===== config.mk =====
export PLATFORM = asap7
export DESIGN_NAME = calc_exec_unit
export DESIGN_NICKNAME = d
export VERILOG_FILES = /design/src/rtl/calc_exec_unit.sv
export SDC_FILE = /design/constraint.sdc
export NUM_CORES = 1
export LEC_CHECK = 0
export ABC_AREA = 1
export BUFFER_PORTS_ARGS = -buffer_cell BUFx4_ASAP7_75t_R
export CAP_MARGIN = 10
export CORE_UTILIZATION = 60
export CORNER = TC
export CTS_CLUSTER_DIAMETER = 40
export DETAILED_ROUTE_END_ITERATION = 10
export GPL_TIMING_DRIVEN = 1
export MAX_ROUTING_LAYER = M5
export PLACE_DENSITY = 0.9
export SLEW_MARGIN = 20
export SYNTH_ARGS = -nofsm -noshare
export SYNTH_HDL_FRONTEND = slang
export SYNTH_SLANG_ARGS = --single-unit

===== constraint.sdc =====
# times in ps, capacitances in fF
create_clock -name clk -period 549 [get_ports clk]
set_clock_uncertainty 5 [all_clocks]
set_input_delay 0 -clock clk [delete_from_list [all_inputs] [get_ports clk]]
set_output_delay 0 -clock clk [all_outputs]
set_load 3 [all_outputs]

===== src/rtl/calc_exec_unit.sv =====
// calc_exec_unit: execute stage of the calculator.
// Latches operands and one-hot operation strobes on an accepted start.
// Computes add/sub/mul2/div2 in one registered cycle.
// Presents result/carry/err on a valid/ready handshake.
// Optional macro CALC_SAT_EN: saturating results; carry still reports the raw condition.
module calc_exec_unit #(
  parameter int unsigned WIDTH = 8
) (
  input  logic             clk,
  input  logic             rst,
  input  logic             start,
  input  logic [WIDTH-1:0] op_a,
  input  logic [WIDTH-1:0] op_b,
  input  logic             op_add,
  input  logic             op_sub,
  input  logic             op_mul2,
  input  logic             op_div2,
  output logic             busy,
  output logic [WIDTH-1:0] result,
  output logic             carry,
  output logic             err,
  output logic             result_valid,
  input  logic             result_ready
);

  typedef enum logic [1:0] {IDLE, EXEC, DONE} state_t;

  state_t           state_q, state_d;
  logic [WIDTH-1:0] a_q, b_q;
  logic [3:0]       ops_q;
  logic [WIDTH-1:0] result_q, result_d;
  logic             carry_q, carry_d;
  logic             err_q, err_d;
  logic [WIDTH:0]   sum_w, diff_w;

  // State register; reset aborts any operation in flight.
  always_ff @(posedge clk) begin
    if (rst) begin
      state_q <= IDLE;
    end else begin
      state_q <= state_d;
    end
  end

  // Next-state logic: IDLE accepts start, EXEC lasts one cycle, DONE waits for ready.
  always_comb begin
    state_d = state_q;
    case (state_q)
      IDLE:    if (start) state_d = EXEC;
      EXEC:    state_d = DONE;
      DONE:    if (result_ready) state_d = IDLE;
      default: state_d = IDLE;
    endcase
  end

  // Operand latch on accepted start; result registers load only in EXEC.
  always_ff @(posedge clk) begin
    if (rst) begin
      a_q      <= '0;
      b_q      <= '0;
      ops_q    <= '0;
      result_q <= '0;
      carry_q  <= 1'b0;
      err_q    <= 1'b0;
    end else begin
      if (state_q == IDLE && start) begin
        a_q   <= op_a;
        b_q   <= op_b;
        ops_q <= {op_div2, op_mul2, op_sub, op_add};
      end
      if (state_q == EXEC) begin
        result_q <= result_d;
        carry_q  <= carry_d;
        err_q    <= err_d;
      end
    end
  end

  // Arithmetic at WIDTH+1 bits from latched values; anything not one-hot is an error.
  always_comb begin
    result_d = '0;
    carry_d  = 1'b0;
    err_d    = 1'b0;
    sum_w    = {1'b0, a_q} + {1'b0, b_q};
    diff_w   = {1'b0, a_q} - {1'b0, b_q};
    case (ops_q)
      4'b0001: begin
        result_d = sum_w[WIDTH-1:0];
        carry_d  = sum_w[WIDTH];
`ifdef CALC_SAT_EN
        if (sum_w[WIDTH]) result_d = '1;
`endif
      end
      4'b0010: begin
        result_d = diff_w[WIDTH-1:0];
        carry_d  = diff_w[WIDTH];
`ifdef CALC_SAT_EN
        if (diff_w[WIDTH]) result_d = '0;
`endif
      end
      4'b0100: begin
        result_d = {a_q[WIDTH-2:0], 1'b0};
        carry_d  = a_q[WIDTH-1];
`ifdef CALC_SAT_EN
        if (a_q[WIDTH-1]) result_d = '1;
`endif
      end
      4'b1000: begin
        result_d = {1'b0, a_q[WIDTH-1:1]};
        carry_d  = a_q[0];
      end
      default: err_d = 1'b1;
    endcase
  end

  assign busy         = (state_q != IDLE);
  assign result_valid = (state_q == DONE);
  assign result       = result_q;
  assign carry        = carry_q;
  assign err          = err_q;

endmodule


# == After elaboration in Yosys (flattened, before gate mapping) ==
# Cells that the tools add are included.
# classes
n_addsub,2
eq_ne,8
n_mux,6
n_reduce_logical,5
# op_table
op,n
8-bit one-hot mux with 4 select lines,1
8-bit by 8-bit adder with 9-bit output,1
8-bit by 8-bit subtractor with 9-bit output,1
2-bit one-hot mux with 3 select lines,1
"4-bit by 1-bit == test with 1-bit output, second input constant",1
"4-bit by 2-bit == test with 1-bit output, second input constant",1
"4-bit by 3-bit == test with 1-bit output, second input constant",1
"4-bit == test, second input constant",1
2-bit two-way mux,2
1-bit one-hot mux with 4 select lines,1
4-bit OR reduction,1
"2-bit by 1-bit == test with 1-bit output, second input constant",1
"2-bit == test, second input constant",1
2-bit logical NOT,1
"2-bit by 1-bit != test with 1-bit output, second input constant",1
"2-bit != test, second input constant",1
2-bit AND reduction,1
2-bit nonzero test,1
1-bit logical AND,1
1-bit two-way mux,1
# totals
regBits,32
out_inout_bits,12
word_cells,28

# == Logic depth before layout (Yosys ltp) ==
# depth
ltp_word,3
depth_mapped,10

# == Worst setup path after synthesis ==
# No wires, ideal clock.
# synth_path
path_type,register -> register
startpoint,reg b_q[0]
endpoint,"reg result_q[6], in the netlist result[6]"
arrival_ps,270.7
required_ps,523.4
path_slack_ps,252.6
path_stages_with_launch,11
path_buffers,0
period_less_slack_ps,296.4
path_cell_list,DFFHQNx1 > INVx1 > NAND2x1 > INVx1 > FAx1 > MAJx2 > AOI21x1 > OAI21x1 > XOR2x1 > AOI21x1 > AOI21x1
# synth_between
elab_chain_len,2
word_cells_on_any_way,3
classes_between,2 x add/sub; 1 x mux
# synth_rtl
item,line,text
"start, declared",29,"logic [WIDTH-1:0] a_q, b_q;"
"start signal, assigned",68,b_q <= op_b;
8-bit by 8-bit subtractor with 9-bit output or 8-bit by 8-bit adder with 9-bit output (tied branches),"85, 84",
8-bit one-hot mux with 4 select lines *,86,case (ops_q)
"end signal, assigned",72,result_q <= result_d;
"end, declared",31,"logic [WIDTH-1:0] result_q, result_d;"
# Mark *: on every way between the ends. The rest lies on a longest branch, timed or not.
# A chain may end at the register's enable or synchronous reset.

# == Final worst setup path ==
# Ends and elaborated chain as after synthesis.

==> flow_metrics.env <==
export IMPL_outcome="finished clean"
export IMPL_worst_pin_slew_ps=153
export IMPL_synth_area_leaders="DFFHQNx1 28%, OA21x2 13%, AOI21x1 9.7%, INVx1 7.1%, OAI21x1 6.6%"
export IMPL_cts_tree="built"
export IMPL_crit_path_max_fanout=4
export IMPL_cts_buffer_depth=2
export IMPL_rr_worst_depth=10
export IMPL_synth_nets=325
export IMPL_critPathBufInv=2
export IMPL_max_cap_violations=0
export IMPL_r2r_end="result[6]$_SDFFE_PP0P_"
export IMPL_hold_class="primary input to register"
export IMPL_yosys_area_top_type="DFFHQNx1"
export IMPL_grt_busiest_layer="M3"
export IMPL_track_usage=0.120
export IMPL_wl_per_cell_um=1.49
export IMPL_critical_path_arrival_ps=350
export IMPL_async_reset_ff_frac=0
export IMPL_gr_total_overflow=0
export IMPL_slew_viol_final=0
export IMPL_dp_hpwl_um=458
export IMPL_nNetsFinal=398
export IMPL_avgSynthCellArea_sq_um=0.113
export IMPL_crit_slowest_cell="DFFHQNx1"
export IMPL_power_density_nw_per_um2=5090
export IMPL_grtUsagem2=0.194
export IMPL_fill_cells=248
export IMPL_drt_pass1_iterations=3
export IMPL_hold_ws_ps=5.06
export IMPL_synth_area_sq_um=33.8
export IMPL_drc=0
export IMPL_critical_path_top_delay_family="flip-flops"
export IMPL_cp_startpoint="b_q[0]$_SDFFE_PP0P_"
export IMPL_rsz0062_at_grt="false"
export IMPL_clock_latency_ps=50
export IMPL_drt_iter0_markers=29
export IMPL_final_cell_area_sq_um=41.8
export IMPL_synth_cell_types=27
export IMPL_period_needed_ps=318
export IMPL_cts_sinks=32
export IMPL_place_gp_congestion=0.556
export IMPL_drive_gt1_frac=0.417
export IMPL_synth_main_ff_cell="DFFHQNx1"
export IMPL_placed_cell_area_sq_um=38.0
export IMPL_die_x_um=9.50
export IMPL_final_period_utilization=0.578
export IMPL_critical_path_cell_count=10
export IMPL_antenna_left=0
export IMPL_cp_slowest_stage_delay_ps=73
export IMPL_gr_usage_m4=0.0308
export IMPL_critPathRequiredTime_ps=582
export IMPL_tns_ps=0
export IMPL_grt_pass1_wl_mm=1.07
export IMPL_cp_common_cell="AOI21x1"
export IMPL_htree_levels=2
export IMPL_peakVddDrop_v=0.00121
export IMPL_port_buffer_count=35
export IMPL_reg2reg_from="b_q[0]$_SDFFE_PP0P_"
export IMPL_vias=2705
export IMPL_synth_top_area_share=0.276
export IMPL_reg2reg_setup_slack_ps=231
export IMPL_die_area_sq_um=90.3
export IMPL_clockRootBuffer="BUFx2"
export IMPL_start_util=0.622
export IMPL_synthToLayoutAreaGrowth_pct=23.7
export IMPL_placeableCoreArea_sq_um=54.3
export IMPL_seq_area_frac_synth=0.276
export IMPL_max_slew_margin=0.521
export IMPL_vias_per_cell=6.35
export IMPL_p_leak_nw=35.7
export IMPL_routed_wl_um=634
export IMPL_fmax_mhz=3150
export IMPL_grt_max_degree=24
export IMPL_die_height_um=9.50
export IMPL_path_class="register to register"
export IMPL_start_kind="register"
export IMPL_numCtsBuffers=5
export IMPL_final_hold_violation_count=0
export IMPL_clk_pin_slew_ps=31
export IMPL_setup_viol=0
export IMPL_hold_depth=4
export IMPL_syn_inst=299
export IMPL_num_rows=27
export IMPL_crit_path_end="result[6]$_SDFFE_PP0P_"
export IMPL_ios=36
export IMPL_crit_path_cell_trace="INVx1 > NAND2x1 > INVx1 > FAx1 > MAJx2 > AOI21x1 > OAI21x1 > XOR2x1 > AOI21x1 > AOI21x1"
export IMPL_ys_ff_latch=32
export IMPL_grt_pass1_vias=2545
export IMPL_worstSetupEndpointType="register"
export IMPL_use_m3=0.195
export IMPL_cts_setup_buffers=0
export IMPL_yosysWarnings=1
export IMPL_antennaDiodeCount=0
-- cell families after synthesis --
kind of cell    synth area share
simple gates               0.168
buf+inv                    0.103
flops                      0.276
fa+ha+maj                 0.0199
xor+xnor                  0.0432
compound gates             0.389
-- layer usage --
layer | wire length [um] | share of wire
M7 | 0 | 0
M6 | 0 | 0
M5 | 25 | 0.039
M4 | 60 | 0.095
M3 | 320 | 0.50
M2 | 227 | 0.36
-- stage by stage --
| stage | cells | power (mW) | utilization | setup slack, ps |
|---|---|---|---|---|
| after CTS | 426 | 0.212 | 0.769 | 233 |
| final | 426 | 0.213 | 0.769 | 231 |
| after detailed placement | 376 | 0.169 | 0.700 | 235 |
| after floorplan | 299 | 0.157 | - | 253 |
| after global routing | 426 | 0.219 | 0.769 | 214 |
| after global placement | 376 | 0.167 | 0.700 | 242 |
-- worst reg2reg max path: stages (launching register included) --
cell and delay (ps):
DFFHQNx1 73, INVx1 21, NAND2x1 23, INVx1 18, FAx1 35, MAJx2 34
AOI21x1 16, OAI21x1 25, XOR2x1 27, AOI21x1 12, AOI21x1 15
-- cell usage after synthesis, types with 3 or more instances --
| library cell | n |
|---|---|
| BUFx2 | 10 |
| INVx2 | 3 |
| OA21x2 | 44 |
| AO21x1 | 22 |
| OAI21x1 | 19 |
| AND3x1 | 7 |
| XNOR2x2 | 6 |
| AND2x2 | 7 |
| NOR2x1 | 20 |
| DFFHQNx1 | 32 |
| INVx1 | 55 |
| NAND2x1 | 25 |
| AOI21x1 | 28 |
-- where the power goes --
group | internal (mW) | total [mW] | switching [mW]
Clock | 0.0187 | 0.0411 | 0.0225
Sequential | 0.0762 | 0.0832 | 0.00697
Combinational | 0.0408 | 0.0882 | 0.0474
Total | 0.136 | 0.213 | 0.0768
-- sequential cells by signal, indices dropped and copies added, names as in the netlist --
name / count
err: 1
result: 8
ops_q: 4
carry: 1
a_q: 8
state_q: 2
b_q: 8
-- layout by cell type (no fill, tap or decap), drive strengths merged, types with 3 or more instances in the layout --
cell	count
AND2	7
AND3	7
AO21	22
AOI21	28
BUF	85
DFFHQN	32
INV	58
NAND2	26
NOR2	22
OA21	44
OAI21	19
XNOR2	6
XOR2	3
-- layout make-up --
cell class,count,area [sq um],area share
multi-input combinational,197,21.0,0.501
sequential,32,9.33,0.223
timing repair buffer,78,6.71,0.161
inverter,58,2.58,0.0618
tap,54,1.57,0.0377
clock buffer,7,0.642,0.0154
-- worst min-delay path by stage --
| stage | to | from |
|---|---|---|
| after floorplan | a_q[0]$_SDFFE_PP0P_ | op_a[0] |
| after global placement | result[0]$_SDFFE_PP0P_ | rst |
| after CTS | state_q[1]$_SDFFE_PP0P_ | result_ready |
| after detailed placement | result[0]$_SDFFE_PP0P_ | rst |
| final | a_q[4]$_SDFFE_PP0P_ | op_a[4] |
| after global routing | a_q[6]$_SDFFE_PP0P_ | op_a[6] |
-- timing repair --
item,CTS,global route
hold buffers,43,0
hold endpoints to repair,30,0
resized for setup,0,0
(Power assumes the default switching activity.)
